Note: the PDK is modified. The flow below ran on IHP SG13G2 with a modified .lib file, in which the cells' delays, pin capacitances and power were randomly rescaled. The results are therefore not those of the original IHP SG13G2. The other PDK files (.lef, .gds, wire RC) are unchanged.

<file path="src/rtl/math_pkg.sv">
// rtl/math_pkg.sv - shared widths, stage records and log2 mantissa table for the math blocks
package math_pkg;

    localparam int LOG_W  = 12;
    localparam int LIN_W  = 34;
    localparam int FRAC_W = 6;
    localparam int LUT_W  = 13;
    localparam int EXP_W  = 6;
    localparam int MANT_W = 12;
    localparam int LUT_N  = 65;

    typedef struct packed {
        logic [EXP_W-1:0]  e;
        logic [MANT_W-1:0] m;
        logic              z;
    } s1_t;

    typedef struct packed {
        logic [EXP_W-1:0]  e;
        logic [FRAC_W-1:0] f;
        logic              z;
    } s2_t;

    // L[k] = round(4096 * log2(1 + k/64)), k = 0..64
    localparam logic [LUT_W-1:0] LOG2_LUT [LUT_N] = '{
        13'd0,    13'd92,   13'd182,  13'd271,  13'd358,  13'd445,  13'd530,  13'd613,
        13'd696,  13'd778,  13'd858,  13'd937,  13'd1016, 13'd1093, 13'd1169, 13'd1244,
        13'd1319, 13'd1392, 13'd1465, 13'd1536, 13'd1607, 13'd1677, 13'd1746, 13'd1814,
        13'd1882, 13'd1949, 13'd2015, 13'd2080, 13'd2145, 13'd2208, 13'd2272, 13'd2334,
        13'd2396, 13'd2457, 13'd2518, 13'd2578, 13'd2637, 13'd2696, 13'd2754, 13'd2812,
        13'd2869, 13'd2926, 13'd2982, 13'd3037, 13'd3092, 13'd3146, 13'd3200, 13'd3254,
        13'd3307, 13'd3359, 13'd3412, 13'd3463, 13'd3514, 13'd3565, 13'd3615, 13'd3665,
        13'd3715, 13'd3764, 13'd3812, 13'd3861, 13'd3908, 13'd3956, 13'd4003, 13'd4050,
        13'd4096
    };

endpackage

</file>
<file path="src/rtl/math_log2_lut.sv">
// rtl/math_log2_lut.sv - registered dual-read log2 mantissa ROM returning L[i] and L[i+1]
module math_log2_lut
    import math_pkg::*;
(
    input  logic              clk_i,
    input  logic              rst_n_i,
    input  logic              en_i,
    input  logic [FRAC_W-1:0] idx_i,
    output logic [LUT_W-1:0]  lo_o,
    output logic [LUT_W-1:0]  hi_o
);

    logic [LUT_W-1:0] lo_q, lo_d;
    logic [LUT_W-1:0] hi_q, hi_d;

    // The upper neighbour index runs to 64, one past the 6-bit segment index.
    always_comb begin
        lo_d = LOG2_LUT[idx_i];
        hi_d = LOG2_LUT[{1'b0, idx_i} + 7'd1];
    end

    always_ff @(posedge clk_i) begin
        if (!rst_n_i) begin
            lo_q <= '0;
            hi_q <= '0;
        end else if (en_i) begin
            lo_q <= lo_d;
            hi_q <= hi_d;
        end
    end

    assign lo_o = lo_q;
    assign hi_o = hi_q;

endmodule

</file>
<file path="src/rtl/math_log2_34.sv">
// rtl/math_log2_34.sv - 3-stage streaming converter from 34-bit linear to 6.6 log2 code
module math_log2_34
    import math_pkg::*;
#(
    parameter int LAT = 3
) (
    input  logic              clk,
    input  logic              rst_n,
    input  logic              ena,
    input  logic              in_valid,
    output logic              in_ready,
    input  logic [LIN_W-1:0]  din,
    output logic              out_valid,
    input  logic              out_ready,
    output logic [LOG_W-1:0]  dout,
    output logic              zero
);

    logic              adv;
    logic              take;
    logic [LAT-1:0]    vld_q, vld_d;
    logic [EXP_W-1:0]  lod_e;
    s1_t               s1_q, s1_d;
    s2_t               s2_q, s2_d;
    logic [LUT_W-1:0]  l_lo, l_hi;
    logic [6:0]        seg_d;
    logic [LUT_W-1:0]  prod;
    logic [LUT_W-1:0]  p;
    logic [6:0]        r;
    logic [LOG_W-1:0]  dout_q, dout_d;
    logic              zero_q;

    // One advance signal moves every stage together, so a stall freezes the whole pipe.
    assign adv      = ena & (~vld_q[LAT-1] | out_ready);
    assign in_ready = rst_n & adv;
    assign take     = in_valid & in_ready;

    // Stage 1: leading-one position and the 12 bits just below it.
    always_comb begin
        lod_e = '0;
        for (int b = 0; b < LIN_W; b++) begin
            if (din[b]) begin
                lod_e = EXP_W'(b);
            end
        end
        s1_d.e = lod_e;
        s1_d.m = MANT_W'((din << (EXP_W'(LIN_W - 1) - lod_e)) >> (LIN_W - 1 - MANT_W));
        s1_d.z = (din == '0);
    end

    always_comb begin
        vld_d  = {vld_q[LAT-2:0], take};
        s2_d.e = s1_q.e;
        s2_d.f = s1_q.m[FRAC_W-1:0];
        s2_d.z = s1_q.z;
    end

    math_log2_lut u_lut (
        .clk_i   (clk),
        .rst_n_i (rst_n),
        .en_i    (adv),
        .idx_i   (s1_q.m[MANT_W-1:FRAC_W]),
        .lo_o    (l_lo),
        .hi_o    (l_hi)
    );

    // Stage 3: linear interpolation between neighbours, round to 1/64, add exponent.
    // r can reach 64, which carries cleanly into the integer field.
    always_comb begin
        seg_d  = 7'(l_hi - l_lo);
        prod   = LUT_W'(seg_d) * LUT_W'(s2_q.f);
        p      = l_lo + (prod >> FRAC_W);
        r      = 7'((p + LUT_W'(32)) >> FRAC_W);
        dout_d = s2_q.z ? '0 : ({s2_q.e, FRAC_W'(0)} + LOG_W'(r));
    end

    always_ff @(posedge clk) begin
        if (!rst_n) begin
            vld_q  <= '0;
            s1_q   <= '0;
            s2_q   <= '0;
            dout_q <= '0;
            zero_q <= 1'b0;
        end else if (adv) begin
            vld_q  <= vld_d;
            s1_q   <= s1_d;
            s2_q   <= s2_d;
            dout_q <= dout_d;
            zero_q <= s2_q.z;
        end
    end

    assign out_valid = vld_q[LAT-1];
    assign dout      = dout_q;
    assign zero      = zero_q;

endmodule

</file>
<file path="config.mk">
export PLATFORM = ihp-sg13g2
export DESIGN_NAME = math_log2_34
export DESIGN_NICKNAME = d
export VERILOG_FILES = /design/src/rtl/math_pkg.sv /design/src/rtl/math_log2_lut.sv /design/src/rtl/math_log2_34.sv
export SDC_FILE = /design/constraint.sdc
export NUM_CORES = 1
export LEC_CHECK = 0
export BUFFER_PORTS_ARGS = -buffer_cell sg13g2_buf_2
export CAP_MARGIN = 25
export CORE_MARGIN = 24
export CORE_UTILIZATION = 40
export DETAILED_ROUTE_END_ITERATION = 7
export LIB_FILES = /design/modified/sg13g2_stdcell_typ_1p20V_25C.lib
export PLACE_DENSITY = 0.64
export RECOVER_POWER = 25
export SLEW_MARGIN = 20
export SYNTH_ARGS = -nofsm -noshare
export SYNTH_HDL_FRONTEND = slang
export SYNTH_SLANG_ARGS = --single-unit
</file>
<file path="constraint.sdc">
create_clock -name clk -period 8.9 [get_ports clk]
set_input_delay 0.445 -clock clk [delete_from_list [all_inputs] [get_ports clk]]
set_output_delay 0.445 -clock clk [all_outputs]
set_load 0.01 [all_outputs]
</file>
<file path="ihp-sg13g2_excerpts/config.mk">
# From ihp-sg13g2/config.mk (excerpt)
# A value set with ?= is a default, which the design's own settings replace.
export DONT_USE_CELLS += \
sg13g2_lgcp_1 \
sg13g2_sighold \
sg13g2_slgcp_1 \
sg13g2_dfrbp_2
export IO_PLACER_V ?= Metal2
export IO_PLACER_H ?= Metal3
export MIN_ROUTING_LAYER    ?= Metal2
export MAX_ROUTING_LAYER    ?= Metal5
</file>
<file path="ihp-sg13g2_excerpts/tech.lef">
# From ihp-sg13g2/lef/sg13g2_tech.lef (excerpt)
LAYER Metal1
  TYPE ROUTING ;
  DIRECTION HORIZONTAL ;
  PITCH 0.42 ;
  WIDTH 0.16 ;
END Metal1
LAYER Metal2
  TYPE ROUTING ;
  DIRECTION VERTICAL ;
  PITCH 0.48 ;
  WIDTH 0.20 ;
END Metal2
LAYER Metal3
  TYPE ROUTING ;
  DIRECTION HORIZONTAL ;
  PITCH 0.42 ;
  WIDTH 0.20 ;
END Metal3
LAYER Metal4
  TYPE ROUTING ;
  DIRECTION VERTICAL ;
  PITCH 0.48 ;
  WIDTH 0.20 ;
END Metal4
LAYER Metal5
  TYPE ROUTING ;
  DIRECTION HORIZONTAL ;
  PITCH 0.42 ;
  WIDTH 0.20 ;
END Metal5
# From ihp-sg13g2/lef/sg13g2_stdcell.lef (excerpt)
SITE CoreSite
  CLASS CORE ;
  SIZE 0.48 BY 3.78 ;
END CoreSite
</file>
<file path="ihp-sg13g2_excerpts/setRC.tcl">
# From ihp-sg13g2/setRC.tcl (excerpt)
# Resistance in kohm and capacitance in pF, per um of wire. Final timing uses extracted values instead.
set_layer_rc -layer Metal2 -resistance 2.53519E-03 -capacitance 1.69121E-04
set_layer_rc -layer Metal3 -resistance 1.54329E-03 -capacitance 1.82832E-04
set_layer_rc -layer Metal4 -resistance 6.31424E-04 -capacitance 1.66454E-04
set_layer_rc -layer Metal5 -resistance 6.84051E-04 -capacitance 8.57431E-05
set_wire_rc -signal -resistance 2.07259E-03 -capacitance 1.73072E-04
set_wire_rc -clock -resistance 2.48603E-03 -capacitance 1.44812E-04
</file>
<file path="ihp-sg13g2_excerpts/modified/cells.lib">
/* Modified .lib (not the original IHP SG13G2 values) */
/* Excerpt of the modified library that the flow read. It holds, for a selection of cell families,
   the type with the most total area after synthesis of the first run. It also covers part of the
   worst setup path after layout of the first run. Some of that path's arcs have their delay table,
   with only the index points near the path's slews and loads. Where several tables fit an arc's
   edges, the slowest sets its delay; tables that set no delay on this path are left out. Further
   tables are examples, with their first few index points only. Other cells, attributes and tables
   are omitted. */
/* /design/modified/sg13g2_stdcell_typ_1p20V_25C.lib (modified) */
library (sg13g2_stdcell_typ_1p20V_25C) {
  delay_model : table_lookup;
  capacitive_load_unit (1,pf);
  leakage_power_unit : "1pW";
  time_unit : "1ns";
  voltage_unit : "1V";
  input_threshold_pct_fall : 50;
  input_threshold_pct_rise : 50;
  nom_voltage : 1.2;
  output_threshold_pct_fall : 50;
  output_threshold_pct_rise : 50;
  slew_lower_threshold_pct_fall : 20;
  slew_lower_threshold_pct_rise : 20;
  slew_upper_threshold_pct_fall : 80;
  slew_upper_threshold_pct_rise : 80;
  power_lut_template (POWER_7x7ds1) {
    variable_1 : input_transition_time;
    variable_2 : total_output_net_capacitance;
  }
  lu_table_template (TIMING_DELAY_7x7ds1) {
    variable_1 : input_net_transition;
    variable_2 : total_output_net_capacitance;
  }
  power_lut_template (passive_POWER_7x1ds1) {
    variable_1 : input_transition_time;
  }
  cell (sg13g2_a21oi_1) {
    area : 9.072;
    cell_leakage_power : 236.967;
    pin (Y) {
      direction : "output";
      function : "!((A1*A2)+B1)";
      internal_power () {
        related_pin : "B1";
        rise_power (POWER_7x7ds1) {
          index_1 ("0.0186, 0.0966");
          index_2 ("0.001, 0.0234, 0.039");
          values ( \
            "0.00242526, 0.00290915, 0.00286451", \
            "0.00236097, 0.00264001, 0.00269195" \
          );
        }
      }
    }
    pin (A1) {
      direction : "input";
      capacitance : 0.00310434;
    }
    pin (A2) {
      direction : "input";
      capacitance : 0.00314097;
    }
    pin (B1) {
      direction : "input";
      capacitance : 0.00296464;
    }
  }
  cell (sg13g2_a22oi_1) {
    area : 10.8486;
    pin (Y) {
      direction : "output";
      function : "!((A1*A2)+(B1*B2))";
      timing () {
        related_pin : "B1";
        timing_sense : negative_unate;
        timing_type : combinational;
        when : "(A1 * !A2)";
        cell_rise (TIMING_DELAY_7x7ds1) {
          index_1 ("0.0186, 0.0966");
          index_2 ("0.001, 0.0234, 0.039");
          values ( \
            "0.0496006, 0.164678, 0.243153", \
            "0.0762064, 0.195947, 0.274665" \
          );
        }
      }
    }
    pin (A1) {
      direction : "input";
      capacitance : 0.00319672;
    }
    pin (A2) {
      direction : "input";
      capacitance : 0.00318856;
    }
    pin (B1) {
      direction : "input";
      capacitance : 0.00312901;
    }
    pin (B2) {
      direction : "input";
      capacitance : 0.00310585;
    }
  }
  cell (sg13g2_and2_1) {
    area : 9.072;
    cell_leakage_power : 158.251;
    pin (X) {
      direction : "output";
      function : "(A*B)";
      timing () {
        related_pin : "A";
        timing_sense : positive_unate;
        timing_type : combinational;
        cell_rise (TIMING_DELAY_7x7ds1) {
          index_1 ("0.0186, 0.0966, 0.174");
          index_2 ("0.001, 0.0234");
          values ( \
            "0.0477342, 0.097259", \
            "0.0709108, 0.121136", \
            "0.0861199, 0.13694" \
          );
        }
      }
    }
    pin (A) {
      direction : "input";
      capacitance : 0.00284767;
    }
    pin (B) {
      direction : "input";
      capacitance : 0.00284045;
    }
  }
  cell (sg13g2_buf_1) {
    area : 7.2576;
    cell_leakage_power : 147.825;
    pin (X) {
      direction : "output";
      function : "A";
      timing () {
        related_pin : "A";
        timing_sense : positive_unate;
        timing_type : combinational;
        cell_rise (TIMING_DELAY_7x7ds1) {
          index_1 ("0.174, 0.3294, 0.6408");
          index_2 ("0.0234, 0.039, 0.0648");
          values ( \
            "0.181026, 0.227204, 0.303456", \
            "0.214866, 0.260957, 0.336865", \
            "0.263948, 0.309644, 0.385455" \
          );
        }
      }
    }
    pin (A) {
      direction : "input";
      capacitance : 0.00219549;
    }
  }
  cell (sg13g2_dfrbpq_1) {
    area : 48.9888;
    cell_leakage_power : 724.933;
    pin (Q) {
      direction : "output";
      function : "IQ";
      timing () {
        related_pin : "CLK";
        timing_sense : non_unate;
        timing_type : rising_edge;
        cell_fall (TIMING_DELAY_7x7ds1) {
          index_1 ("0.0186, 0.0966, 0.174");
          index_2 ("0.001, 0.0234");
          values ( \
            "0.111085, 0.150565", \
            "0.138164, 0.177734", \
            "0.156367, 0.195917" \
          );
        }
      }
    }
    pin (CLK) {
      direction : "input";
      capacitance : 0.00404373;
      internal_power () {
        rise_power (passive_POWER_7x1ds1) {
          index_1 ("0.0186, 0.0966");
          values ( \
            "0.0135876, 0.0131124" \
          );
        }
      }
    }
    pin (D) {
      direction : "input";
      capacitance : 0.00207265;
    }
    pin (RESET_B) {
      direction : "input";
      capacitance : 0.00742652;
    }
    ff (IQ,IQN) {
      clear : "RESET_B'";
      clocked_on : "CLK";
      next_state : "D";
    }
  }
  cell (sg13g2_inv_1) {
    area : 5.4432;
    cell_leakage_power : 92.6147;
    pin (Y) {
      direction : "output";
      function : "!(A)";
      timing () {
        related_pin : "A";
        timing_sense : negative_unate;
        timing_type : combinational;
        cell_rise (TIMING_DELAY_7x7ds1) {
          index_1 ("0.0186, 0.0966, 0.174");
          index_2 ("0.001, 0.0234");
          values ( \
            "0.0238551, 0.0984804", \
            "0.0462067, 0.14776", \
            "0.0573728, 0.186795" \
          );
        }
      }
    }
    pin (A) {
      direction : "input";
      capacitance : 0.00421515;
    }
  }
  cell (sg13g2_mux2_1) {
    area : 18.144;
    cell_leakage_power : 315.314;
    pin (X) {
      direction : "output";
      function : "(!S*A0)+(S*A1)";
      timing () {
        related_pin : "A0";
        timing_sense : positive_unate;
        timing_type : combinational;
        cell_rise (TIMING_DELAY_7x7ds1) {
          index_1 ("0.0186, 0.0966, 0.174");
          index_2 ("0.001, 0.0234, 0.039");
          values ( \
            "0.0839835, 0.159055, 0.206242", \
            "0.121735, 0.19716, 0.24445", \
            "0.147425, 0.2238, 0.271242" \
          );
        }
      }
    }
    pin (A0) {
      direction : "input";
      capacitance : 0.00316983;
    }
    pin (A1) {
      direction : "input";
      capacitance : 0.00328846;
    }
    pin (S) {
      direction : "input";
      capacitance : 0.00575735;
    }
  }
  cell (sg13g2_nand2_1) {
    area : 7.2576;
    cell_leakage_power : 91.8075;
    pin (Y) {
      direction : "output";
      function : "!(A*B)";
      timing () {
        related_pin : "A";
        timing_sense : negative_unate;
        timing_type : combinational;
        cell_rise (TIMING_DELAY_7x7ds1) {
          index_1 ("0.0186, 0.0966");
          index_2 ("0.001, 0.0234");
          values ( \
            "0.0218093, 0.0833859", \
            "0.0419574, 0.124332" \
          );
        }
      }
      internal_power () {
        related_pin : "B";
        rise_power (POWER_7x7ds1) {
          index_1 ("0.0186, 0.0966");
          index_2 ("0.001, 0.0234");
          values ( \
            "0.00262787, 0.00282663", \
            "0.00242235, 0.00264324" \
          );
        }
      }
    }
    pin (A) {
      direction : "input";
      capacitance : 0.00415574;
    }
    pin (B) {
      direction : "input";
      capacitance : 0.00428849;
    }
  }
  cell (sg13g2_nor2_1) {
    area : 7.2576;
    cell_leakage_power : 93.7036;
    pin (Y) {
      direction : "output";
      function : "!(A+B)";
    }
    pin (A) {
      direction : "input";
      capacitance : 0.00343597;
    }
    pin (B) {
      direction : "input";
      capacitance : 0.00329854;
    }
  }
  cell (sg13g2_nor4_2) {
    area : 21.7728;
    pin (Y) {
      direction : "output";
      function : "!(A+B+C+D)";
      timing () {
        related_pin : "A";
        timing_sense : negative_unate;
        timing_type : combinational;
        cell_fall (TIMING_DELAY_7x7ds1) {
          index_1 ("0.174, 0.3294, 0.6408");
          index_2 ("0.001, 0.0468, 0.078");
          values ( \
            "0.0919222, 0.190127, 0.237954", \
            "0.124296, 0.255011, 0.314559", \
            "0.168385, 0.350221, 0.43089" \
          );
        }
      }
    }
    pin (A) {
      direction : "input";
      capacitance : 0.00650753;
    }
    pin (B) {
      direction : "input";
      capacitance : 0.00646039;
    }
    pin (C) {
      direction : "input";
      capacitance : 0.00640943;
    }
    pin (D) {
      direction : "input";
      capacitance : 0.00625339;
    }
  }
  cell (sg13g2_o21ai_1) {
    area : 9.072;
    cell_leakage_power : 252.014;
    pin (Y) {
      direction : "output";
      function : "!((A1+A2)*B1)";
      timing () {
        related_pin : "A2";
        timing_sense : negative_unate;
        timing_type : combinational;
        cell_rise (TIMING_DELAY_7x7ds1) {
          index_1 ("0.0186, 0.0966, 0.174");
          index_2 ("0.001, 0.0234, 0.039, 0.0648");
          values ( \
            "0.0725199, 0.268291, 0.401433, 0.621374", \
            "0.108993, 0.31247, 0.446048, 0.666135", \
            "0.134592, 0.355626, 0.489747, 0.709883" \
          );
        }
      }
    }
    pin (A1) {
      direction : "input";
      capacitance : 0.00401214;
    }
    pin (A2) {
      direction : "input";
      capacitance : 0.00397531;
    }
    pin (B1) {
      direction : "input";
      capacitance : 0.00381946;
    }
  }
  cell (sg13g2_or3_1) {
    area : 12.7008;
    cell_leakage_power : 152.404;
    pin (X) {
      direction : "output";
      function : "(A+B+C)";
      timing () {
        related_pin : "A";
        timing_sense : positive_unate;
        timing_type : combinational;
        cell_rise (TIMING_DELAY_7x7ds1) {
          index_1 ("0.0186, 0.0966, 0.174");
          index_2 ("0.001, 0.0234");
          values ( \
            "0.0509996, 0.104436", \
            "0.0832992, 0.137047", \
            "0.105259, 0.159869" \
          );
        }
      }
    }
    pin (A) {
      direction : "input";
      capacitance : 0.00332061;
    }
    pin (B) {
      direction : "input";
      capacitance : 0.00323537;
    }
    pin (C) {
      direction : "input";
      capacitance : 0.00307594;
    }
  }
  cell (sg13g2_tiehi) {
    area : 7.2576;
    cell_leakage_power : 81.2925;
    pin (L_HI) {
      direction : "output";
      function : "1";
    }
  }
  cell (sg13g2_xnor2_1) {
    area : 14.5152;
    cell_leakage_power : 385.639;
    pin (Y) {
      direction : "output";
      function : "!(A^B)";
      timing () {
        related_pin : "B";
        timing_sense : positive_unate;
        timing_type : combinational;
        when : "A";
        cell_fall (TIMING_DELAY_7x7ds1) {
          index_1 ("0.0186, 0.0966");
          index_2 ("0.001, 0.0234");
          values ( \
            "0.0589907, 0.133816", \
            "0.0852456, 0.162049" \
          );
        }
      }
    }
    pin (A) {
      direction : "input";
      capacitance : 0.00624019;
    }
    pin (B) {
      direction : "input";
      capacitance : 0.00564802;
    }
  }
}
</file>
The following results are with the modified .lib, not the original.
Yosys cells after proc, flatten, opt, wreduce, memory -nomap -nowiden --
Memory sizes are Yosys's and may differ from the RTL's. A register that Yosys moved wholly into a read port is not among the register bits. Cells that the tools add are included. W data, S select, Z words.
Storage, ports and cells: output and inout port bits 15, word-level logic and storage cells 63, register bits 48, memory bits (read-only) 3328, memories kept 2, input bits 39
Memories:
- (no name shown) | words 128, width 13, rd ports 1, clocked after Yosys merged registers in 1, write ports 0, line math_log2_lut.sv:19 | hi_d = LOG2_LUT[{1'b0, idx_i} + 7'd1];
- (no name shown) | words 128, width 13, rd ports 1, clocked after Yosys merged registers in 1, write ports 0, line math_log2_lut.sv:18 | lo_d = LOG2_LUT[idx_i];
Cells by class: add/subtract/negate cells 6, shift operators 1, multiplexer cells 34, reduce and logical (&&, ||, !) cells 3, bitwise operators 7, multipliers 1
Operators with widths (count):
- $mux W6 | 29
- $logic_not A34 Y1 | 1
- $shl A34 B6 Y33 | 1
- $add A13 B6 Y13 const B | 1
- $add A13 B7 Y13 | 1
- $mul A7 B6 Y13 | 1
- $add A12 B7 Y12 | 1
- $mux W12 | 1
- $not A7 Y8 | 1
- $add A6 B1 Y7 const B | 1
- $not A6 Y7 | 1
- $sub A7 B7 Y7 | 1
- $sub A6 B6 Y6 const A | 1
- $mux W2 | 2
- $and A1 B1 Y1 | 3
- $mux W3 | 1
- $logic_not A1 Y1 | 2
- $mux W1 | 1
- $not A1 Y1 | 1
- $or A1 B1 Y1 | 1

Depth between registers and ports, before layout --
Gate-level depths: netlist of the first run.
word-level depth 35, depth in mapped cells 29, depth with buffers taken out 21

By module --
Synthesis of the first run repeated with hierarchy kept, for this count alone.
Second synthesis, totals: cell total of the unflattened synthesis 1481, area, all modules 18274.9 um2
By module, submodules not included:
- math_log2_34 | times used 1, sequential area each 2351.5 um2, cells an instance 1011, area an instance 12239.1 um2
- math_log2_lut | times used 1, sequential area each 1224.7 um2, cells an instance 470, area an instance 6035.8 um2

Worst setup path before layout of the first run --
OpenSTA, ideal clock, no wires.
path kind reg-to-reg, start register u_lut.lo_q[1] (netlist: u_lut.lo_o[1]), end register dout_q[11] (netlist: dout[11]), library setup time 0.096 ns, stages on the path, launching flop included 26, data required time 8.804 ns, path buffers 4, period minus slack after synthesis 3.486 ns, path slack 5.414 ns, arrival time 3.390 ns, cells stage by stage dfrbpq_1 buf_8 nand2b_2 a221oi_1 buf_8 nor3_2 o21ai_1 a21oi_1 a221oi_1 buf_4 or3_1 a21oi_2 nor4_2 nor3_2 nor3_1 a21o_2 mux2_1 or4_1 a21oi_2 o21ai_1 o21ai_1 nor4_2 buf_8 nor4_2 xnor2_1 o21ai_1
On the way: word-level cells in the longest chain between the ends 6
Ends and longest elaborated chain:
- start, declared | line math_log2_lut.sv:13 | logic [LUT_W-1:0] lo_q, lo_d;
- $sub A7 B7 Y7 | line math_log2_34.sv:70 | seg_d = 7'(l_hi - l_lo);
- $mul A7 B6 Y13 | line math_log2_34.sv:71 | prod = LUT_W'(seg_d) * LUT_W'(s2_q.f);
- $add A13 B7 Y13 (*) | line math_log2_34.sv:72 | p = l_lo + (prod >> FRAC_W);
- $add A13 B6 Y13 (*) | line math_log2_34.sv:73 | r = 7'((p + LUT_W'(32)) >> FRAC_W);
- $add A12 B7 Y12 (*) | line math_log2_34.sv:74 | dout_d = s2_q.z ? '0 : ({s2_q.e, FRAC_W'(0)} + LOG_W'(r));
- $mux W12 (*) | line math_log2_34.sv:74
- end signal, assigned | line math_log2_34.sv:88 | dout_q <= dout_d;
- end, declared | line math_log2_34.sv:30 | logic [LOG_W-1:0] dout_q, dout_d;
Mark *: on every way between the ends. The rest lies on a longest branch, timed or not. A chain may end at the register's enable or synchronous reset.

Worst setup path in the final report of the first run --
start register u_lut.lo_q[2] (netlist: u_lut.lo_o[2]), end register dout_q[11] (netlist: dout[11])
Same word-level chain as after synthesis.

The excerpt's cells in the synthesized netlist of the first run --
Instances and area:
- dfrbpq_1 | count 67, area of all instances 3282.2 um2
- a21oi_1 | count 171, area of all instances 1551.3 um2
- nand2_1 | count 196, area of all instances 1422.5 um2
- o21ai_1 | count 149, area of all instances 1351.7 um2
- nor2_1 | count 172, area of all instances 1248.3 um2
- buf_1 | count 119, area of all instances 863.7 um2
- xnor2_1 | count 43, area of all instances 624.2 um2
- mux2_1 | count 34, area of all instances 616.9 um2
- a22oi_1 | count 43, area of all instances 466.5 um2
- inv_1 | count 45, area of all instances 244.9 um2
- or3_1 | count 16, area of all instances 203.2 um2
- and2_1 | count 19, area of all instances 172.4 um2
- nor4_2 | count 6, area of all instances 130.6 um2
- tiehi | count 1, area of all instances 7.3 um2
- types not in the excerpt (25) | count 382, area of all instances 4661.2 um2
- total | count 1463, area of all instances 16846.9 um2

Cell delays on the worst setup path of the routed design of the first run --
Loads are pin plus wire capacitance. Wire resistance can move a delay away from a plain table lookup.
Start of the path: path kind reg-to-reg, launch clock arrival 0.3143 ns
Arcs:
- dfrbpq_1 | pins CLK -> Q, edges rise -> fall, input wire delay 0.0000 ns, input slew 0.0330 ns, load 0.0110 pF, arc delay 0.1337 ns, output arrival 0.4480 ns
- buf_1 | pins A -> X, edges fall -> fall, input wire delay 0.0000 ns, input slew 0.0304 ns, load 0.0443 pF, arc delay 0.1688 ns, output arrival 0.6168 ns
- a221oi_1 | pins A2 -> Y, edges fall -> rise, input wire delay 0.0007 ns, input slew 0.1500 ns, load 0.0226 pF, arc delay 0.3118 ns, output arrival 0.9294 ns
- buf_1 | pins A -> X, edges rise -> rise, input wire delay 0.0003 ns, input slew 0.2933 ns, load 0.0377 pF, arc delay 0.2489 ns, output arrival 1.1786 ns
- nor3_2 | pins B -> Y, edges rise -> fall, input wire delay 0.0003 ns, input slew 0.1692 ns, load 0.0354 pF, arc delay 0.1525 ns, output arrival 1.3314 ns
- o21ai_1 | pins A2 -> Y, edges fall -> rise, input wire delay 0.0006 ns, input slew 0.1174 ns, load 0.0255 pF, arc delay 0.3423 ns, output arrival 1.6743 ns
- a21oi_1 | pins A2 -> Y, edges rise -> fall, input wire delay 0.0002 ns, input slew 0.3454 ns, load 0.0177 pF, arc delay 0.1986 ns, output arrival 1.8731 ns
- a221oi_1 | pins B2 -> Y, edges fall -> rise, input wire delay 0.0000 ns, input slew 0.1394 ns, load 0.0338 pF, arc delay 0.3864 ns, output arrival 2.2595 ns
- o21ai_1 | pins B1 -> Y, edges rise -> fall, input wire delay 0.0005 ns, input slew 0.4110 ns, load 0.0116 pF, arc delay 0.2120 ns, output arrival 2.4721 ns
- a21o_1 | pins A2 -> X, edges fall -> fall, input wire delay 0.0001 ns, input slew 0.1751 ns, load 0.0158 pF, arc delay 0.1718 ns, output arrival 2.6440 ns
- a22oi_1 | pins B1 -> Y, edges fall -> rise, input wire delay 0.0002 ns, input slew 0.0575 ns, load 0.0072 pF, arc delay 0.0955 ns, output arrival 2.7397 ns
- nor3_2 | pins C -> Y, edges rise -> fall, input wire delay 0.0001 ns, input slew 0.0881 ns, load 0.0183 pF, arc delay 0.0777 ns, output arrival 2.8174 ns
- nor4_1 | pins A -> Y, edges fall -> rise, input wire delay 0.0003 ns, input slew 0.0683 ns, load 0.0042 pF, arc delay 0.1905 ns, output arrival 3.0083 ns
- a221oi_1 | pins B1 -> Y, edges rise -> fall, input wire delay 0.0000 ns, input slew 0.1556 ns, load 0.0170 pF, arc delay 0.1543 ns, output arrival 3.1626 ns
- a221oi_1 | pins C1 -> Y, edges fall -> rise, input wire delay 0.0002 ns, input slew 0.1274 ns, load 0.0040 pF, arc delay 0.1053 ns, output arrival 3.2682 ns
- nor2_1 | pins B -> Y, edges rise -> fall, input wire delay 0.0000 ns, input slew 0.1062 ns, load 0.0052 pF, arc delay 0.0665 ns, output arrival 3.3347 ns
- o21ai_1 | pins A2 -> Y, edges fall -> rise, input wire delay 0.0000 ns, input slew 0.0432 ns, load 0.0380 pF, arc delay 0.4064 ns, output arrival 3.7412 ns
- a21o_1 | pins B1 -> X, edges rise -> rise, input wire delay 0.0012 ns, input slew 0.4894 ns, load 0.0046 pF, arc delay 0.1493 ns, output arrival 3.8917 ns
- o21ai_1 | pins B1 -> Y, edges rise -> fall, input wire delay 0.0000 ns, input slew 0.0431 ns, load 0.0096 pF, arc delay 0.0939 ns, output arrival 3.9856 ns
- nor4_2 | pins B -> Y, edges fall -> rise, input wire delay 0.0001 ns, input slew 0.1253 ns, load 0.0209 pF, arc delay 0.2892 ns, output arrival 4.2750 ns
- buf_1 | pins A -> X, edges rise -> rise, input wire delay 0.0007 ns, input slew 0.2610 ns, load 0.0572 pF, arc delay 0.2988 ns, output arrival 4.5745 ns
- nor4_2 | pins A -> Y, edges rise -> fall, input wire delay 0.0015 ns, input slew 0.2518 ns, load 0.0075 pF, arc delay 0.1245 ns, output arrival 4.7005 ns
- xnor2_1 | pins B -> Y, edges fall -> fall, input wire delay 0.0001 ns, input slew 0.0830 ns, load 0.0075 pF, arc delay 0.1027 ns, output arrival 4.8033 ns
- o21ai_1 | pins A2 -> Y, edges fall -> rise, input wire delay 0.0001 ns, input slew 0.0553 ns, load 0.0031 pF, arc delay 0.1086 ns, output arrival 4.9120 ns
End of the path: arrival time 4.9120 ns, data required time 9.1193 ns, path slack 4.2073 ns

The following results are with the modified .lib, not the original.
==> results of run 1 <==
==> synthesized netlist by cell type <==
cell / count / area [sq um]
nand2_2: 2 / 21.8
a21o_1: 19 / 241
nand2b_2: 1 / 14.5
or2_1: 21 / 191
nand3b_1: 5 / 63.5
and2_1: 19 / 172
nand4_1: 11 / 120
nor3_1: 46 / 417
nor4_2: 6 / 131
and3_1: 8 / 102
a21oi_2: 6 / 87.1
or3_1: 16 / 203
nor4_1: 17 / 185
a21o_2: 1 / 14.5
buf_1: 119 / 864
nor2b_2: 3 / 38.1
inv_1: 45 / 245
nor3_2: 8 / 131
mux2_1: 34 / 617
nand3_1: 64 / 581
mux4_1: 15 / 572
o21ai_1: 149 / 1350
and4_1: 8 / 116
nor2_2: 3 / 32.7
nor2_1: 172 / 1250
nand2_1: 196 / 1420
buf_8: 4 / 94.3
dfrbpq_1: 67 / 3280
a21oi_1: 171 / 1550
a22oi_1: 43 / 466
buf_2: 13 / 118
tiehi: 1 / 7.26
nand2b_1: 38 / 345
xor2_1: 20 / 290
xnor2_1: 43 / 624
nor2b_1: 21 / 191
a221oi_1: 38 / 552
buf_4: 5 / 72.6
or4_1: 5 / 72.6
==> kinds of logic after synthesis <==
| family | after synthesis | synth area share, % |
|---|---|---|
| mux | 49 | 7.05 |
| compound gates | 427 | 25.3 |
| simple gates | 670 | 34.4 |
| buf+inv | 186 | 8.27 |
| flops | 67 | 19.5 |
| other cells | 1 | 0.0431 |
| xor+xnor | 63 | 5.43 |
==> where the power goes <==
part           total, mW  internal, mW  switching, mW
logic              0.494         0.183          0.311
registers          0.550         0.533         0.0169
clock network      0.410         0.274          0.134
total               1.45         0.991          0.461
==> worst min-delay path by stage <==
stage	slack [ns]	start	to	depth (start not counted)
floorplan	0.21	s1_q[18]	s2_q[12]	2
global placement	0.22	s1_q[2]	s2_q[2]	2
detailed placement	0.23	dout[0]	dout[0]	2
CTS	0.23	dout[0]	dout[0]	2
global route	0.25	s1_q[16]	s2_q[10]	2
finish	0.23	dout[0]	dout[0]	2
==> sequential cells by signal, summed over array words and instances (netlist names) <==
signal      cells
u_lut.hi_o      7
s2_q           13
zero            1
u_lut.lo_o     12
vld_q           3
s1_q           19
dout           12
==> worst max-delay path, cell delays in order (launching register included) <==
cell      delay, ns
dfrbpq_1       0.13
buf_1          0.17
a221oi_1       0.31
buf_1          0.25
nor3_2         0.15
o21ai_1        0.34
a21oi_1        0.20
a221oi_1       0.39
o21ai_1        0.21
a21o_1         0.17
a22oi_1        0.10
nor3_2         0.08
nor4_1         0.19
a221oi_1       0.15
a221oi_1       0.11
nor2_1         0.07
o21ai_1        0.41
a21o_1         0.15
o21ai_1        0.09
nor4_2         0.29
buf_1          0.30
nor4_2         0.12
xnor2_1        0.10
o21ai_1        0.11
==> metal layers <==
metal | GRT usage, % | up-vias | share of wire [%]
Metal2 | 20.5 | 4833 | 50
Metal3 | 12.8 | 436 | 44
Metal5 | 0 | - | 0.045
Metal4 | 0.147 | 6 | 6.1
Metal1 | - | 5358 | -
==> layout by cell type (no fill, tap or decap), types with 21 or more instances in the layout <==
cell and n:
nor3_1 46, nor2b_1 21, buf_2 38, a22oi_1 43, mux2_1 34, dfrbpq_1 67
tiehi 67, o21ai_1 149, nor2_1 172, nand2_1 196, a221oi_1 38, nand3_1 64
a21oi_1 171, inv_1 58, xnor2_1 43, nand2b_1 38, buf_1 135, or2_1 21
==> layout make-up <==
| cell class | instances | area share, % |
|---|---|---|
| clock buffers | 17 | 4.09 |
| clock inverters | 13 | 0.386 |
| inverters | 45 | 1.34 |
| multi-input cells | 1209 | 66.4 |
| flip-flops and latches | 67 | 17.9 |
| tie cells | 67 | 2.65 |
| repair buffers | 173 | 7.23 |
==> through the flow <==
stage | hold WS (ns) | setup WS [ns] | area (sq um) | total power [mW]
after floorplan | 0.214 | 5.41 | 17300 | 0.947
after global placement | 0.223 | 4.36 | 17500 | 1.04
after detailed placement | 0.227 | 4.21 | 17500 | 1.04
after CTS | 0.233 | 4.22 | 18400 | 1.45
after global routing | 0.246 | 3.66 | 18300 | 1.52
final | 0.231 | 4.21 | 18300 | 1.45
==> flow_summary_export.csv, run 1 <==
group,metric,value,unit
routing,wl_metal2,20.0,mm
synth,ys_ff_latch,67,
outcome,status,"finished, violations left",
routing,wl_metal3,17.7,mm
clock_network,clk_path_buf_depth,2,
sta,period_share,52.7,%
routing,wl_metal4,2.46,mm
cells_and_area,layout-drive-gt1-share,5.34,%
sta,fin_crit,4.69,ns
routing,wl_per_cell,25.2,um
sta,setup_viol,0,
worst_setup_path,required,9.12,ns
sta,slew_headroom,76.7,%
job,maxCapViolCount,0,
clock_network,post_cts_resized,0,
clock_network,cts_buffers,17,
routing,drc,0,
global_route,grt_start_max_net_pins,17,
clock_network,cts_htree_levels,4,
global_route,grt.overflow.total,0,
worst_setup_path,cp_max_fo,8,
worst_setup_path,reg2reg_to,"dout[11]",
cells_and_area,multi_input_area,12200,sq um
worst_setup_path,cp-startpoint,"u_lut.lo_o[2]",
routing,vias,10633,
sta,final.setup.tns,0,ns
cells_and_area,antenna_cells,0,
die,die-height,253,um
synth,netlist_instances,1463,
routing,vias_per_cell,6.68,
cells_and_area,instances_no_fill,1591,
routing,drt_iter0_markers,787,
sta,fmax,213,MHz
outcome,violations,"fanout limit",
routing,wirelength,40.1,mm
clock_network,root_buffer,"buf_8",
worst_setup_path,criticalPathCategory,"flip-flop to flip-flop",
global_route,grt_pass1_wl,64.5,mm
clock_network,clock-sinks,67,
routing,drtAntennaViolNets,0,
synth,yosysSeqAreaShare,19.5,%
cells_and_area,syn_to_final_growth,8.75,%
sta,drv_slew,0,
placement,io_buffers,53,
worst_setup_path,arrival,4.91,ns
power_and_ir_drop,total_leakage_power,2080,nW
routing,dr.pass1.iters,5,
clock_network,cts_tree,"built",
worst_setup_path,end_kind,"flip-flop",
die,start_util,41.0,%
worst_setup_path,endpoint,"dout[11]",
clock_network,holdBufCountCts,0,
die,num_rows,53,
cells_and_area,fin_util,44.6,%
synth,syn_area_per_cell,11.5,sq um
worst_setup_path,critPathLaunchType,"flip-flop",
sta,skew,0.00809,ns
global_route,grt_pass1_vias,10395,
placement,place_inst,1561,
cells_and_area,regArea,3280,sq um
worst_setup_path,rrSetupSlack,4.21,ns
cells_and_area,final_nets,1619,
power_and_ir_drop,power_density,79.4,nW/um^2
synth,yosys_warnings,1,
global_route,track_usage,8.16,%
min_path,hold_path.class,"flip-flop to flip-flop",
sta,rsz0062_at_grt,"false",
cells_and_area,fill_cells,2675,
placement,dpl.hpwl,32.8,mm
sta,tightestPinTransition,0.585,ns
die,core_area,41100,sq um
die,dieArea,64100,sq um
placement,gp_congestion,0.542,
power_and_ir_drop,ir_drop,3950,uV
global_route,antenna_found_initial,0,
die,taps,0,
die,die_x,253,um
worst_setup_path,reg2reg_depth,23,
synth,netlist_area,16800,sq um
sta,drv_fanout,1,
die,num_io_pins,54,
clock_network,clk_latency,0.32,ns
worst_setup_path,r2r-start,"u_lut.lo_o[2]",
clock_network,cts_setup_buffers,0,
synth,yosys.cell_types.count,39,
sta,hold_viol,0,
clock_network,cts.clk_slew.worst_paths,0.03,ns
No activity file was read; power rests on OpenSTA's default activity.
==> inputs of run 2 (changes only) <==
clock period = 4.4 ns   (was 8.9 ns; I/O delays follow)
The following results are with the modified .lib, not the original.
==> flow_summary_export.csv, run 2 (synthesized netlist as in run 1, its figures left out) <==
group,metric,value,unit
worst_setup_path,crit_family,"compound AO/OA/AOI/OAI gates",
power_and_ir_drop,switchingPower,0.937,mW
cells_and_area,final_common_cell,"nand2_1",
clock_network,holdBufCountCts,0,
worst_setup_path,worst-path-buf-inv,4,
worst_setup_path,slowest_delay,0.34,ns
die,die_x,253,um
worst_setup_path,end_kind,"flip-flop",
min_path,hold_path.class,"input port to flip-flop",
sta,setup_viol,0,
cells_and_area,final_cell_area,18600,sq um
cells_and_area,final_cell_mix,"196 x nand2_1, 172 x nor2_1, 171 x a21oi_1",
routing,vias_per_cell,6.71,
sta,setup_slack,0.328,ns
cells_and_area,largest_reg_flops,19,
routing,top_layer_used,"Metal5",
routing,wirelength,40.6,mm
placement,pre_cts_slack,0.0302,ns
global_route,grt_pass1_vias,10364,
die,taps,0,
routing,dr.pass1.iters,4,
power_and_ir_drop,power_density,159,nW/um^2
clock_network,clock-sinks,67,
power_and_ir_drop,internal-power,2.02,mW
placement,placed_area,17600,sq um
worst_setup_path,required,4.62,ns
placement,io_buffers,53,
placement,dpl.hpwl,33.2,mm
worst_setup_path,critPathLaunchType,"flip-flop",
power_and_ir_drop,ir_drop,4850,uV
routing,drt_iter0_markers,921,
routing,drtAntennaViolNets,0,
worst_setup_path,r2r-start,"u_lut.lo_o[1]",
power_and_ir_drop,pwr-share-clk,27.7,%
worst_setup_path,cp-startpoint,"u_lut.lo_o[1]",
global_route,grt_pass1_wl,64.7,mm
cells_and_area,fin_util,45.2,%
outcome,status,"finished, violations left",
clock_network,cts_htree_levels,4,
power_and_ir_drop,power.total,2.96,mW
die,die-height,253,um
clock_network,root_buffer,"buf_8",
die,dieArea,64100,sq um
sta,drv_slew,0,
sta,hold_viol,0,
sta,tightestPinTransition,0.529,ns
routing,wl_metal2,19.8,mm
clock_network,cts_buffers,17,
routing,wl_metal3,17.7,mm
global_route,grt.overflow.total,0,
cells_and_area,largest-register,"s1_q",
die,num_io_pins,54,
power_and_ir_drop,total_leakage_power,2060,nW
worst_setup_path,cp_max_fo,7,
sta,fin_crit,4.07,ns
job,maxCapViolCount,0,
power_and_ir_drop,p_comb_share,34.6,%
sta,slew_headroom,78.9,%
sta,period_share,92.5,%
cells_and_area,top_regs,"s1_q (19), s2_q (13)",
placement,gp_congestion,0.537,
routing,wl_metal4,3.08,mm
routing,wl_per_cell,25.1,um
cells_and_area,syn_to_final_growth,10.2,%
sta,fmax,246,MHz
worst_setup_path,criticalPathCategory,"flip-flop to flip-flop",
sta,skew,0.0144,ns
routing,drc,0,
routing,vias,10849,
clock_network,clk_path_buf_depth,2,
cells_and_area,final_nets,1646,
global_route,grt_start_max_net_pins,17,
power_and_ir_drop,p_seq_share,37.7,%
clock_network,cts_tree,"built",
sta,drv_fanout,1,
worst_setup_path,rrSetupSlack,0.33,ns
global_route,track_usage,8.20,%
clock_network,clk_latency,0.32,ns
cells_and_area,antenna_cells,0,
clock_network,cts.clk_slew.worst_paths,0.03,ns
cells_and_area,layout-drive-gt1-share,5.87,%
die,core_area,41100,sq um
die,start_util,41.0,%
worst_setup_path,arrival,4.29,ns
die,num_rows,53,
outcome,violations,"fanout limit",
worst_setup_path,slowest_stage,"o21ai_1",
min_path,min-delay-start,"in_valid",
power_and_ir_drop,swShare,31.7,%
global_route,antenna_found_initial,0,
## run 2: cell types whose count changed in the layout (fill, tap and decap cells not counted), sizes merged
cell / previous run / this run
buf: 190 / 217
## run 2: final timing paths
path | depth (start not counted) | endpoint
max | 25 | dout[4]
min | 3 | vld_q[0]
max reg2reg | 25 | dout[4]
min reg2reg | 2 | s2_q[9]
## run 2: cell type report
| type | count | area [sq um] |
|---|---|---|
| tie cells | 67 | 486 |
| clock buffers | 17 | 749 |
| inverters | 45 | 245 |
| clock inverters | 13 | 70.8 |
| multi-input cells | 1209 | 12200 |
| flip-flops and latches | 67 | 3280 |
| fillers | 2688 | 22500 |
| repair buffers | 200 | 1540 |
## run 2: stage by stage
step	cells	hold slack (ns)	setup TNS [ns]
2_1_floorplan	1529	0.214	0
3_3_place_gp	1572	0.223	0
3_5_place_dp	1572	0.227	0
4_1_cts	1602	0.0399	0
5_1_grt	1618	0.0562	-0.0161
6_report	1618	0.0777	0
## run 2: power groups by stage
stage,sequential [mW],combinational (mW),clock [mW]
CTS,1.11,0.992,0.836
finish,1.11,1.02,0.819
global route,1.12,1.11,0.865
global placement,1.12,0.980,0
detailed placement,1.12,0.989,0
floorplan,1.10,0.815,0
## run 2: timing repair
action                                  in CTS  in global routing
resized for setup                            0                  4
setup buffers                                0                 16
endpoints found under the setup margin       0                 11
## run 2: layer usage
metal / track usage, % / up-vias
Metal5: 0 / -
Metal4: 0.369 / 7
Metal3: 12.7 / 507
Metal2: 20.6 / 4909
Metal1: - / 5426
## run 2: worst reg2reg max path, stage by stage, from the launching register on
cell and delay, ns:
dfrbpq_1 0.17, nand2b_2 0.13, a221oi_1 0.20, buf_1 0.24, nor3_2 0.15, o21ai_1 0.34, a21oi_1 0.18, a221oi_1 0.15
buf_2 0.17, nand3_1 0.14, a21o_1 0.15, nand2_1 0.07, a22oi_1 0.06, or3_1 0.15, a21o_2 0.15, a221oi_1 0.18
xnor2_1 0.15, nand2_1 0.08, o21ai_1 0.24, a21oi_1 0.09, nor4_2 0.18, buf_4 0.18, buf_1 0.14, nor2_1 0.07
xnor2_1 0.09, o21ai_1 0.11
==> inputs of run 3 (changes only) <==
RECOVER_POWER = 50   (was 25)
The following results are with the modified .lib, not the original.
==> flow_summary_export.csv, run 3 (synthesized netlist as in run 1, its figures left out) <==
group,metric,value,unit
die,die-height,253,um
sta,final.setup.tns,0,ns
worst_setup_path,critPathLaunchType,"flip-flop",
sta,hold_viol,0,
power_and_ir_drop,total_leakage_power,2060,nW
sta,slew_headroom,78.9,%
worst_setup_path,worst-path-buf-inv,4,
placement,gp_congestion,0.537,
global_route,grt_pass1_vias,10364,
worst_setup_path,rrSetupSlack,0.34,ns
routing,dr.pass1.iters,4,
global_route,grt.overflow.total,0,
sta,fin_crit,4.06,ns
worst_setup_path,slowest_stage,"o21ai_1",
clock_network,cts_tree,"built",
clock_network,clock-sinks,67,
routing,drc,0,
global_route,antenna_found_initial,0,
sta,setup_viol,0,
sta,period_share,92.4,%
routing,vias,10833,
sta,drv_fanout,1,
min_path,hold_path.class,"input port to flip-flop",
power_and_ir_drop,ir_drop,4860,uV
die,dieArea,64100,sq um
worst_setup_path,reg2reg_to,"dout[4]",
routing,drt_iter0_markers,924,
outcome,status,"finished, violations left",
routing,wirelength,40.6,mm
cells_and_area,top_regs,"s1_q (19), s2_q (13)",
global_route,use_metal4,0.369,%
min_path,holdPathEnd,"vld_q[0]",
worst_setup_path,end_kind,"flip-flop",
worst_setup_path,arrival,4.29,ns
worst_setup_path,slowest_delay,0.33,ns
power_and_ir_drop,power_density,159,nW/um^2
clock_network,cts.clk_slew.worst_paths,0.03,ns
job,maxCapViolCount,0,
clock_network,cts_buffers,17,
min_path,min-delay-start,"in_valid",
min_path,whs_path_depth,3,
cells_and_area,layout-drive-gt1-share,5.75,%
placement,io_buffers,53,
global_route,track_usage,8.20,%
die,taps,0,
global_route,metal3_usage,12.7,%
placement,pre_cts_slack,0.0302,ns
global_route,gr-usage-metal2,20.6,%
routing,wl_per_cell,25.1,um
global_route,grt_start_max_net_pins,17,
routing,vias_per_cell,6.70,
clock_network,cts_htree_levels,4,
worst_setup_path,cp_max_fo,7,
clock_network,root_buffer,"buf_8",
outcome,violations,"fanout limit",
cells_and_area,final_cell_mix,"196 x nand2_1, 172 x nor2_1, 171 x a21oi_1",
clock_network,holdBufCountCts,0,
global_route,grt_pass1_wl,64.7,mm
sta,fmax,246,MHz
worst_setup_path,r2r-start,"u_lut.lo_o[1]",
sta,drv_slew,0,
cells_and_area,syn_to_final_growth,10.2,%
cells_and_area,largest-register,"s1_q",
worst_setup_path,reg2reg_depth,25,
die,core_area,41100,sq um
die,num_io_pins,54,
routing,drtAntennaViolNets,0,
placement,place_inst,1572,
cells_and_area,instances_no_fill,1618,
sta,skew,0.0148,ns
clock_network,clk_latency,0.32,ns
die,die_x,253,um
worst_setup_path,required,4.62,ns
die,start_util,41.0,%
cells_and_area,antenna_cells,0,
sta,tightestPinTransition,0.530,ns
worst_setup_path,crit_family,"compound AO/OA/AOI/OAI gates",
cells_and_area,largest_reg_flops,19,
die,num_rows,53,
placement,dpl.hpwl,33.2,mm
sta,setup_slack,0.335,ns
cells_and_area,final_nets,1646,
cells_and_area,final_common_cell,"nand2_1",
clock_network,clk_path_buf_depth,2,
global_route,grt-busiest-layer,"Metal2",
worst_setup_path,criticalPathCategory,"flip-flop to flip-flop",
[run 3: cell types whose count changed in the layout (fill, tap and decap cells not counted)]
cell / delta
buf_1: +2
buf_2: -2
[run 3: area by class of cell]
class	instances	area, sq um
fillers	2690	22500
multi-input cells	1209	12200
flip-flops and latches	67	3280
repair buffers	200	1530
clock buffers	17	749
tie cells	67	486
inverters	45	245
clock inverters	13	70.8
[run 3: how the worst max path moves through the flow]
stage	from	end	slack, ns	depth (start not counted)
after floorplan	u_lut.lo_o[1]	dout[11]	0.91	25
after global placement	u_lut.lo_o[0]	dout[4]	0.21	24
after detailed placement	u_lut.lo_o[1]	dout[4]	0.03	24
after CTS	u_lut.lo_o[1]	dout[4]	0.04	24
after global routing	u_lut.lo_o[1]	dout[3]	-0.009	25
final	u_lut.lo_o[1]	dout[4]	0.34	25
[run 3: where the power goes]
| part | switching, mW | internal (mW) | total (mW) |
|---|---|---|---|
| registers | 0.0354 | 1.08 | 1.11 |
| clock network | 0.262 | 0.554 | 0.818 |
| logic | 0.638 | 0.384 | 1.02 |
| total | 0.936 | 2.02 | 2.96 |
[run 3: per-layer routing]
| layer | part of all wire [%] | up-vias | wire length, um |
|---|---|---|---|
| Metal5 | 0.19 | - | 76 |
| Metal1 | - | 5425 | - |
| Metal2 | 49 | 4892 | 19800 |
| Metal3 | 44 | 509 | 17700 |
| Metal4 | 7.6 | 7 | 3070 |
[run 3: what timing repair did]
action	CTS	global route
resized for setup	0	4
setup buffers	0	16
endpoints found under the setup margin	0	11
[run 3: worst min-delay path, stage by stage]
cell and delay (ns):
buf_2 0.06, nand2_1 0.03, a21oi_1 0.05
[run 3: per-stage QoR]
step,instance area [sq um],hold WS [ns],utilization [%],power (mW)
after floorplan,17300,0.214,-,1.91
after global placement,17600,0.223,42.9,2.10
after detailed placement,17600,0.227,42.9,2.11
after CTS,18400,0.0399,44.9,2.94
after global routing,18600,0.0562,45.2,3.10
final,18600,0.0779,45.2,2.96
